File: config.mk
export PLATFORM = ihp-sg13g2
export DESIGN_NAME = spi_shift_in
export DESIGN_NICKNAME = d
export VERILOG_FILES = /design/src/rtl/spi_shift_in_pkg.sv /design/src/rtl/spi_rx_fifo.sv /design/src/rtl/spi_shift_in.sv
export SDC_FILE = /design/constraint.sdc
export NUM_CORES = 1
export LEC_CHECK = 0
export BUFFER_PORTS_ARGS = -buffer_cell sg13g2_buf_2
export CORE_MARGIN = 20
export CORE_UTILIZATION = 60
export CTS_CLUSTER_DIAMETER = 200
export CTS_CLUSTER_SIZE = 8
export DETAILED_ROUTE_END_ITERATION = 6
export PLACE_DENSITY = 0.83
export SLEW_MARGIN = 20
export SYNTH_ARGS = -nofsm -noshare
export SYNTH_HDL_FRONTEND = slang
export SYNTH_SLANG_ARGS = --single-unit
File: constraint.sdc
create_clock -name SPI_Clk -period 2.2 [get_ports SPI_Clk]
set_input_delay 0.11 -clock SPI_Clk [delete_from_list [all_inputs] [get_ports SPI_Clk]]
set_output_delay 0.11 -clock SPI_Clk [all_outputs]
set_load 0.02 [all_outputs]
File: src/rtl/spi_shift_in_pkg.sv
// Shared SPI constants and receive-FIFO operation encoding.
// spi_shift_out imports the same constants.
package spi_shift_in_pkg;

   localparam int unsigned SPI_SDEPTH = 8;
   localparam int unsigned SPI_FDEPTH = 2;
   localparam int unsigned SPI_CWIDTH = $clog2(SPI_SDEPTH);

   // Bit 1 = accepted push, bit 0 = accepted pop.
   typedef enum logic [1:0] {
      FIFO_HOLD     = 2'b00,
      FIFO_POP      = 2'b01,
      FIFO_PUSH     = 2'b10,
      FIFO_PUSH_POP = 2'b11
   } fifo_op_e;

endpackage

File: src/rtl/spi_rx_fifo.sv
// Receive FIFO for spi_shift_in: storage, wrap-bit pointers, full/empty
// decode and sticky overrun detection.
module spi_rx_fifo
   import spi_shift_in_pkg::*;
#(
   parameter int unsigned DWIDTH = SPI_SDEPTH,
   parameter int unsigned FDEPTH = SPI_FDEPTH
) (
   input  logic              clk,
   input  logic              rst_n,
   input  logic              push,
   input  logic [DWIDTH-1:0] push_data,
   input  logic              pop,
   input  logic              ovr_clr,
   output logic [DWIDTH-1:0] data_out,
   output logic              valid_n,
   output logic              full_n,
   output logic              overrun_n
);

   localparam int unsigned AW = $clog2(FDEPTH);

   logic [AW:0]       wr_ptr_q, wr_ptr_d;
   logic [AW:0]       rd_ptr_q, rd_ptr_d;
   logic [DWIDTH-1:0] mem_q [FDEPTH];
   logic [DWIDTH-1:0] mem_d [FDEPTH];
   logic              ovr_q, ovr_d;
   logic              empty, full, pop_ok, push_ok, drop;
   fifo_op_e          op;

   assign empty = (wr_ptr_q == rd_ptr_q);
   assign full  = (wr_ptr_q[AW] != rd_ptr_q[AW]) &&
                  (wr_ptr_q[AW-1:0] == rd_ptr_q[AW-1:0]);

   always_comb begin
      pop_ok   = pop && !empty;
      // A pop on the same edge frees the slot, so a full FIFO still accepts.
      push_ok  = push && (!full || pop_ok);
      drop     = push && !push_ok;
      op       = fifo_op_e'({push_ok, pop_ok});
      wr_ptr_d = wr_ptr_q;
      rd_ptr_d = rd_ptr_q;
      mem_d    = mem_q;
      case (op)
         FIFO_PUSH: begin
            mem_d[wr_ptr_q[AW-1:0]] = push_data;
            wr_ptr_d                = wr_ptr_q + 1'b1;
         end
         FIFO_POP: begin
            rd_ptr_d = rd_ptr_q + 1'b1;
         end
         FIFO_PUSH_POP: begin
            mem_d[wr_ptr_q[AW-1:0]] = push_data;
            wr_ptr_d                = wr_ptr_q + 1'b1;
            rd_ptr_d                = rd_ptr_q + 1'b1;
         end
         default: ;
      endcase
      ovr_d = drop ? 1'b1 : (ovr_clr ? 1'b0 : ovr_q);
   end

   always_ff @(posedge clk or negedge rst_n) begin
      if (!rst_n) begin
         wr_ptr_q <= '0;
         rd_ptr_q <= '0;
         mem_q    <= '{default: '1};
         ovr_q    <= 1'b0;
      end else begin
         wr_ptr_q <= wr_ptr_d;
         rd_ptr_q <= rd_ptr_d;
         mem_q    <= mem_d;
         ovr_q    <= ovr_d;
      end
   end

   assign data_out  = empty ? '1 : mem_q[rd_ptr_q[AW-1:0]];
   assign valid_n   = empty;
   assign full_n    = !full;
   assign overrun_n = !ovr_q;

endmodule

File: src/rtl/spi_shift_in.sv
// SPI receive path: MSB-first shift register with bit counter and
// frame-error detection, feeding the spi_rx_fifo word queue.
module spi_shift_in
   import spi_shift_in_pkg::*;
#(
   parameter int unsigned SDEPTH = SPI_SDEPTH,
   parameter int unsigned FDEPTH = SPI_FDEPTH
) (
   input  logic              SPI_Clk,
   input  logic              SPI_ResetN,
   input  logic              SPI_CsN,
   input  logic              SPI_Sdi,
   input  logic              SPI_Data_AckN,
   input  logic              SPI_Ovr_ClrN,
   output logic [SDEPTH-1:0] SPI_Data_Out,
   output logic              SPI_Data_ValidN,
   output logic              SPI_FullN,
   output logic              SPI_OverrunN,
   output logic              SPI_FrameErrN
);

   localparam int unsigned CWIDTH = $clog2(SDEPTH);

   logic [SDEPTH-1:0] shift_q, shift_d;
   logic [CWIDTH-1:0] cnt_q, cnt_d;
   logic              frm_q, frm_d;
   logic              word_done;
   logic [SDEPTH-1:0] word;

   always_comb begin
      shift_d   = shift_q;
      cnt_d     = cnt_q;
      word_done = 1'b0;
      word      = {shift_q[SDEPTH-2:0], SPI_Sdi};
      if (SPI_CsN) begin
         shift_d = '1;
         cnt_d   = '0;
      end else begin
         shift_d = word;
         if (cnt_q == CWIDTH'(SDEPTH - 1)) begin
            cnt_d     = '0;
            word_done = 1'b1;
         end else begin
            cnt_d = cnt_q + 1'b1;
         end
      end
      // A new frame error takes priority over a clear on the same edge.
      frm_d = (SPI_CsN && (cnt_q != '0)) ? 1'b1 :
              (!SPI_Ovr_ClrN ? 1'b0 : frm_q);
   end

   always_ff @(posedge SPI_Clk or negedge SPI_ResetN) begin
      if (!SPI_ResetN) begin
         shift_q <= '1;
         cnt_q   <= '0;
         frm_q   <= 1'b0;
      end else begin
         shift_q <= shift_d;
         cnt_q   <= cnt_d;
         frm_q   <= frm_d;
      end
   end

   assign SPI_FrameErrN = !frm_q;

   spi_rx_fifo #(
      .DWIDTH (SDEPTH),
      .FDEPTH (FDEPTH)
   ) u_fifo (
      .clk       (SPI_Clk),
      .rst_n     (SPI_ResetN),
      .push      (word_done),
      .push_data (word),
      .pop       (!SPI_Data_AckN),
      .ovr_clr   (!SPI_Ovr_ClrN),
      .data_out  (SPI_Data_Out),
      .valid_n   (SPI_Data_ValidN),
      .full_n    (SPI_FullN),
      .overrun_n (SPI_OverrunN)
   );

endmodule

==> results.cfg, run 1 <==
[status]
status = finished clean

[detailed_routing]
metal4_length_um = 6
wirelength_mm = 3.43
viasPerCell = 5.90
wl_metal2_mm = 1.98
wl_per_cell_um = 24.8
postRouteAntennaNets = 0
drtIter0Drc = 51
vias = 814
wl_metal3_mm = 1.44
first_pass_iters = 4
drc = 0

[setup_path]
critical_path.endpoint = SPI_Data_Out[3]
timing.reg2reg.worst_path_depth = 5
timing.rr.start = u_fifo.rd_ptr_q[0]
worstSetupStartpointType = register
cp.arrival_ps = 1190
r2r_slack_ps = 910
path_class = reg -> out
endpoint_kind = output pin
r2r_end = u_fifo.mem_q[3]
crit_fanout = 8
startpoint = u_fifo.rd_ptr_q[0]
cp_data_required_time_ps = 2090

[sta]
timing.final.hold_violations = 0
worst_pin_slew_ps = 435
setup-tns-final_ps = 0
drv_fanout = 0
rsz0062_at_grt = false
finalWorstSetupSlack_ps = 898
clock_skew_ps = 9.47
setup_viol = 0
finalCritPeriodShare_pct = 59.2
maxSlewViolCount = 0
period_needed_ps = 1300
slew-limit-headroom_pct = 82.7
clock.fmax_ghz = 0.768

[synth]
synth_area_leaders = dfrbpq_1 63%, mux2_1 17%, nand2_1 3.5%
syn_inst = 108
synthSimpleGateAreaFrac_pct = 10.6
synth_comb_area_leader = multiplexers
synth_top_area_share_pct = 62.6
synth_compound_area_share_pct = 0.796
synth_cell_types = 20
ys.flop_type = dfrbpq_1
synth_warnings = 1
synthXorXnorAreaFrac_pct = 4.64
ys_ff_latch = 32
syn_area_mm2 = 0.00250
ys_seq_area_share_pct = 62.6
yosysTopAreaCell = dfrbpq_1
synth_mux_area_share_pct = 17.4
avgSynthCellArea_um2 = 23.2
yosysMostFrequentCell = dfrbpq_1
synth_fp_nets = 114
synthTopCellsByCount = 32 x dfrbpq_1, 24 x mux2_1, 12 x nand2_1

[pwr]
vdd_drop_max_uv = 1750
p_leak_nw = 85.8
power_density_mw_per_mm2 = 459

[final_layout]
design_area_mm2 = 0.00275
layout-drive-gt1-share_pct = 19.6
final_nets = 146
syn_to_final_growth_pct = 9.93
n_antenna_cell = 0

[grt]
metal2_usage_pct = 13.1
gr-usage-all-layers_pct = 4.97
grt_use_metal3_pct = 7.54
grt.busiest_layer = Metal2
grt_first_pass_wirelength_mm = 5.67
grt_max_degree = 9
antenna_found_initial = 0
grtUsagemetal4_pct = 0
grt_overflow = 0
grt_pass1_vias = 920

[clock_network]
clk_path_buf_depth = 2
htree_levels = 3
path_clk_slew_ps = 50
clk_latency_ps = 220
cts_sinks = 32
root_buffer = buf_2
numCtsBuffers = 9
cts_tree = built

[floorplan]
initial_utilization_pct = 64.4
core_mm2 = 0.00389
dieArea_mm2 = 0.0109
fp.dieW_um = 105
die_y_um = 105
ios = 18
rows = 16
nWellTaps = 0

[worst_hold_path]
holdPathStages = 2
worstHoldPathType = in -> reg

[place]
dp_slack_ps = 914
dp_hpwl_mm = 2.59
routabilityCongestion = 0.476
io_buffer_count = 17
placedInstanceArea_mm2 = 0.00265

[run]
maxCapViolCount = 0
[cell usage in the layout (no fill, tap or decap)]
cell type,instances
o21ai_1,1
buf_2,26
nand2_1,12
and3_1,1
nor2_1,4
or3_1,1
mux2_1,24
nand3b_1,2
xor2_1,3
nor3_2,1
buf_1,8
inv_1,7
dfrbpq_1,32
a22oi_1,1
nand2b_1,1
xnor2_1,5
nand3_1,1
dlygate4sd3_1,1
nor2b_1,7
[state kept, by name (all words and copies together) (netlist names)]
name	cells
frm_q	1
u_fifo.rd_ptr_q	2
cnt_q	3
u_fifo.ovr_q	1
u_fifo.wr_ptr_q	2
u_fifo.mem_q	16
shift_q	7
[metrics by stage]
step                hold WS, ps  utilization [%]  instances  power (W)
floorplan                   166                -        108    0.00102
global placement            238             68.2        128    0.00107
detailed placement          243             68.2        128    0.00108
CTS                        31.9             70.8        138    0.00127
global route               17.7             70.8        138    0.00131
finish                     46.6             70.8        138    0.00126
[critical path: stages, from the launching register on]
cell and delay [ps]:
dfrbpq_1 260, xnor2_1 190, nand2b_1 160, buf_1 190, nand2_1 70, buf_2 110
[per-layer routing]
layer   share of wire (%)  vias to the layer above
Metal4               0.18                        0
Metal3                 42                        2
Metal1                  -                      439
Metal5                  0                        -
Metal2                 58                      373
[final cells by class]
cell class                      instances  area, µm²
Clock buffer                            9       81.6
Fill cell                             176       1140
Inverter                                7       38.1
Multi-Input combinational cell         64        836
Sequential cell                        32       1570
Timing Repair Buffer                   26        229
[report_power, final]
part | internal (W) | switching, W | total (W)
Sequential | 0.000839 | 0.0000259 | 0.000865
Clock | 0.0000799 | 0.000115 | 0.000195
Combinational | 0.0000981 | 0.000107 | 0.000205
Total | 0.00102 | 0.000247 | 0.00126
[kinds of logic after synthesis]
| family | after synthesis |
|---|---|
| flip-flops | 32 |
| AND/OR/NAND/NOR | 30 |
| multiplexers | 24 |
| buffers and inverters | 12 |
| XOR/XNOR | 8 |
| AO/OA/AOI/OAI | 2 |
[what timing repair did]
action                    CTS  global route
hold endpoints to repair    1             0
setup buffers               0             0
hold buffers                1             0
gates resized for setup     0             0
[worst min-delay path by stage]
stage	from	endpoint	slack [ps]
after CTS	SPI_CsN	cnt_q[2]	30
after global routing	SPI_CsN	cnt_q[2]	20
after global placement	SPI_Sdi	shift_q[0]	240
after detailed placement	SPI_Sdi	shift_q[0]	240
final	SPI_CsN	cnt_q[2]	50
after floorplan	SPI_Sdi	shift_q[0]	170
No activity file was read; power rests on OpenSTA's default activity.
==> run 2: changes to the inputs <==
- CORE_UTILIZATION: 60 -> 50
- PLACE_DENSITY: 0.83 -> 0.74
- clock period: 2.2 -> 1.14 ns (I/O delays scaled with it)
==> results.cfg, run 2 (same netlist as run 1, synthesis figures left out) <==
[setup_path]
crit_fanout = 6
worstSetupStartpointType = primary input
r2r_slack_ps = 90
path_class = in -> reg
cp.arrival_ps = 1170
endpoint_kind = register
timing.reg2reg.worst_path_depth = 6
cp_data_required_time_ps = 1240

[final_layout]
final_cell_mix = 31 x dfrbpq_1, 24 x mux2_1, 23 x buf_2, 11 x nand2_1, 11 x buf_4
syn_to_final_growth_pct = 17.3
n_antenna_cell = 0
final_nets = 157
final_util_pct = 61.2
layout-drive-gt1-share_pct = 25.5
final_common_cell = dfrbpq_1
largest_register_ffs = 16
top_register = u_fifo.mem_q
design_area_mm2 = 0.00294
reg_top3 = u_fifo.mem_q x16, shift_q x7, cnt_q x3

[detailed_routing]
wl_metal2_mm = 2.09
drc = 0
wl_metal3_mm = 1.62
metal4_length_um = 53
wl_per_cell_um = 25.3
postRouteAntennaNets = 0
vias = 863
drtIter0Drc = 24
first_pass_iters = 4
viasPerCell = 5.79
wirelength_mm = 3.77

[floorplan]
fp.dieW_um = 111
nWellTaps = 0
core_mm2 = 0.00480
die_y_um = 111
rows = 18
initial_utilization_pct = 52.2
ios = 18
dieArea_mm2 = 0.0123

[place]
routabilityCongestion = 0.474
dp_slack_ps = -21.8
io_buffer_count = 17
dp_hpwl_mm = 2.86
placedInstanceArea_mm2 = 0.00271

[worst_hold_path]
holdPathStages = 3
worstHoldPathType = in -> reg

[sta]
clock.fmax_ghz = 0.935
setup_viol = 0
period_needed_ps = 1070
timing.final.hold_violations = 0
finalCritPeriodShare_pct = 93.8
finalWorstSetupSlack_ps = 70.4
slew-limit-headroom_pct = 91.2
clock_skew_ps = 2.78
worst_pin_slew_ps = 221
hold_slack_ps = 17.0
setup-tns-final_ps = 0
maxSlewViolCount = 0
drv_fanout = 0

[pwr]
power_density_mw_per_mm2 = 904
p_leak_nw = 133
vdd_drop_max_uv = 4700

[run]
maxCapViolCount = 0

[clock_network]
cts_tree = built
htree_levels = 3
clk_path_buf_depth = 2
cts_sinks = 32
clk_latency_ps = 210
numCtsBuffers = 9
path_clk_slew_ps = 40
root_buffer = buf_4

[grt]
grt_max_degree = 9
grt_overflow = 0
grt_first_pass_wirelength_mm = 6.14
grt_pass1_vias = 948
gr-usage-all-layers_pct = 4.90
antenna_found_initial = 0

[status]
status = finished clean
run 2: where the power goes:
group / switching, W / internal [W]
registers: 0.0000350 / 0.00162
clock network: 0.000239 / 0.000288
logic: 0.000229 / 0.000238
run 2: area by class of cell:
type / instances / area (µm²)
clock buffers: 9 / 131
inverters: 7 / 38.1
repair buffers: 37 / 359
flip-flops and latches: 32 / 1570
fillers: 247 / 1860
multi-input cells: 64 / 840
run 2: routing by layer:
| layer | vias up | share of wire, % | global-route usage (%) |
|---|---|---|---|
| Metal5 | - | 0 | 0 |
| Metal1 | 464 | - | - |
| Metal2 | 389 | 56 | 12.8 |
| Metal4 | 0 | 1.4 | 0 |
| Metal3 | 10 | 43 | 7.54 |
run 2: repair_timing:
item / in CTS / in global routing
hold buffers: 2 / 0
gates resized for setup: 3 / 6
hold endpoints to repair: 3 / 0
pin swaps: 0 / 3
setup buffers: 2 / 1
endpoints found under the setup margin: 15 / 11
run 2: path summary, 6_finish.rpt:
kind | start | end
setup / recovery | SPI_CsN | u_fifo.mem_q[5]
hold / removal | SPI_Ovr_ClrN | u_fifo.ovr_q
setup reg to reg | u_fifo.rd_ptr_q[0] | u_fifo.mem_q[5]
hold reg to reg | u_fifo.wr_ptr_q[1] | u_fifo.wr_ptr_q[1]
max in group asynchronous | SPI_ResetN | u_fifo.mem_q[4]
min in group asynchronous | SPI_ResetN | u_fifo.mem_q[11]
run 2: worst max-delay path, cell delays in order:
cell and delay (ps):
dlygate4sd3_1 360, buf_2 110, nor3_2 110, buf_1 100, and3_1 140, buf_4 130
mux2_1 170
run 2: through the flow:
step | total power, W | instances
after floorplan | 0.00196 | 108
after global routing | 0.00277 | 149
after global placement | 0.00209 | 135
after CTS | 0.00268 | 148
final | 0.00265 | 149
after detailed placement | 0.00211 | 135
==> run 3: changes to the inputs <==
- CORE_MARGIN: 20 -> 30
- SETUP_SLACK_MARGIN: default -> 0.5
==> results.cfg, run 3 (same netlist as run 1, synthesis figures left out) <==
[setup_path]
worst-path-buf-inv = 5
endpoint_kind = output pin
crit_fanout = 3
critical-path-top-delay-family = buffers and inverters
cp.arrival_ps = 1010
cp_slowest_cell = dfrbpq_2
worstSetupStartpointType = register
path_cells = xor2_1 -> buf_1 -> buf_1 -> buf_1 -> buf_1 -> nand2_1 -> buf_2
path_common_cell = buf_1
path_class = reg -> out
slowest_delay_ps = 190
cp_data_required_time_ps = 1080

[clock_network]
path_clk_slew_ps = 40
htree_levels = 3
numCtsBuffers = 9
clk_path_buf_depth = 2
clk_latency_ps = 210
cts_tree = built
cts_sinks = 32
root_buffer = buf_4

[place]
dp_hpwl_mm = 2.87
routabilityCongestion = 0.478
io_buffer_count = 17
placedInstanceArea_mm2 = 0.00275

[grt]
grt_overflow = 0
grt_first_pass_wirelength_mm = 6.61
grt_max_degree = 9
gr-usage-all-layers_pct = 3.59
grt_pass1_vias = 983
antenna_found_initial = 0

[detailed_routing]
first_pass_iters = 4
wl_per_cell_um = 25.3
postRouteAntennaNets = 0
top_layer_used = Metal4
metal4_length_um = 90
drc = 0
wirelength_mm = 4.28
wl_metal3_mm = 1.81
drtIter0Drc = 45
wl_metal2_mm = 2.38
viasPerCell = 5.49
vias = 927

[status]
status = finished clean

[sta]
drv_fanout = 0
worst_pin_slew_ps = 252
rsz0062_at_grt = true
maxSlewViolCount = 0
hold_slack_ps = 13.5
finalCritPeriodShare_pct = 94.0
timing.final.hold_violations = 0
setup_viol = 0
clock.fmax_ghz = 0.933
period_needed_ps = 1070
slew-limit-headroom_pct = 90.0
clock_skew_ps = 4.31

[final_layout]
n_antenna_cell = 0
final_nets = 171
nFillCells = 196
final_cell_mix = 25 x buf_1, 25 x dfrbpq_1, 24 x mux2_1, 14 x buf_2, 14 x buf_8
syn_to_final_growth_pct = 33.3
largest_register_ffs = 16
top_register = u_fifo.mem_q
reg_top3 = u_fifo.mem_q x16, shift_q x7, cnt_q x3
design_area_mm2 = 0.00334
layout-drive-gt1-share_pct = 35.5
final_util_pct = 70.0

[worst_hold_path]
worstHoldPathType = in -> reg

[pwr]
p_leak_nw = 118
finalPower_w = 0.00305
vdd_drop_max_uv = 4670
power_density_mw_per_mm2 = 914

[floorplan]
fp.dieW_um = 131
initial_utilization_pct = 52.5
ios = 18
dieArea_mm2 = 0.0171
die_y_um = 131
nWellTaps = 0
rows = 18
core_mm2 = 0.00477

[run]
maxCapViolCount = 0
## run 3: what timing repair did
| action | CTS | global route |
|---|---|---|
| gates resized for setup | 27 | 8 |
| pin swaps | 9 | 6 |
| endpoints found under the hold margin | 1 | 1 |
| setup buffers | 17 | 1 |
| setup endpoints to repair | 32 | 34 |
| hold buffers | 1 | 1 |
## run 3: layout make-up
type	count	area, µm²	share of cell area, %
Clock buffer	15	174	5.22
Inverter	7	43.5	1.31
Multi-Input combinational cell	64	882	26.4
Sequential cell	32	1580	47.4
Timing Repair Buffer	51	657	19.7
## run 3: through the flow
step	TNS [ps]	worst slack [ps]	instances
after floorplan	0	206	108
after global placement	-57.6	-7.88	134
after detailed placement	-176	-29.1	134
after CTS	0	105	167
after global routing	-15.0	-15.0	169
final	0	68.4	169
## run 3: routing by layer
| layer | track usage [%] | up-vias |
|---|---|---|
| Metal5 | 0 | - |
| Metal4 | 0 | 0 |
| Metal3 | 5.97 | 13 |
| Metal2 | 8.70 | 416 |
| Metal1 | - | 498 |
## run 3: path summary, 6_finish.rpt
kind / from / end / slack [ps] / cells past startpoint
worst max-delay path: u_fifo.wr_ptr_q[1] / SPI_FullN / 70 / 7
worst min-delay path: SPI_CsN / shift_q[0] / 10 / 2
worst max register to register: u_fifo.wr_ptr_q[1] / u_fifo.mem_q[1] / 70 / 5
worst min register to register: shift_q[2] / shift_q[3] / 290 / 1
max in group asynchronous: SPI_ResetN / u_fifo.rd_ptr_q[1] / 640 / 3
min in group asynchronous: SPI_ResetN / u_fifo.mem_q[2] / 30 / 1
## run 3: report_power, final
group	internal [W]	switching, W
clock network	0.000347	0.000263
logic	0.000438	0.000333
registers	0.00163	0.0000322
total	0.00242	0.000628
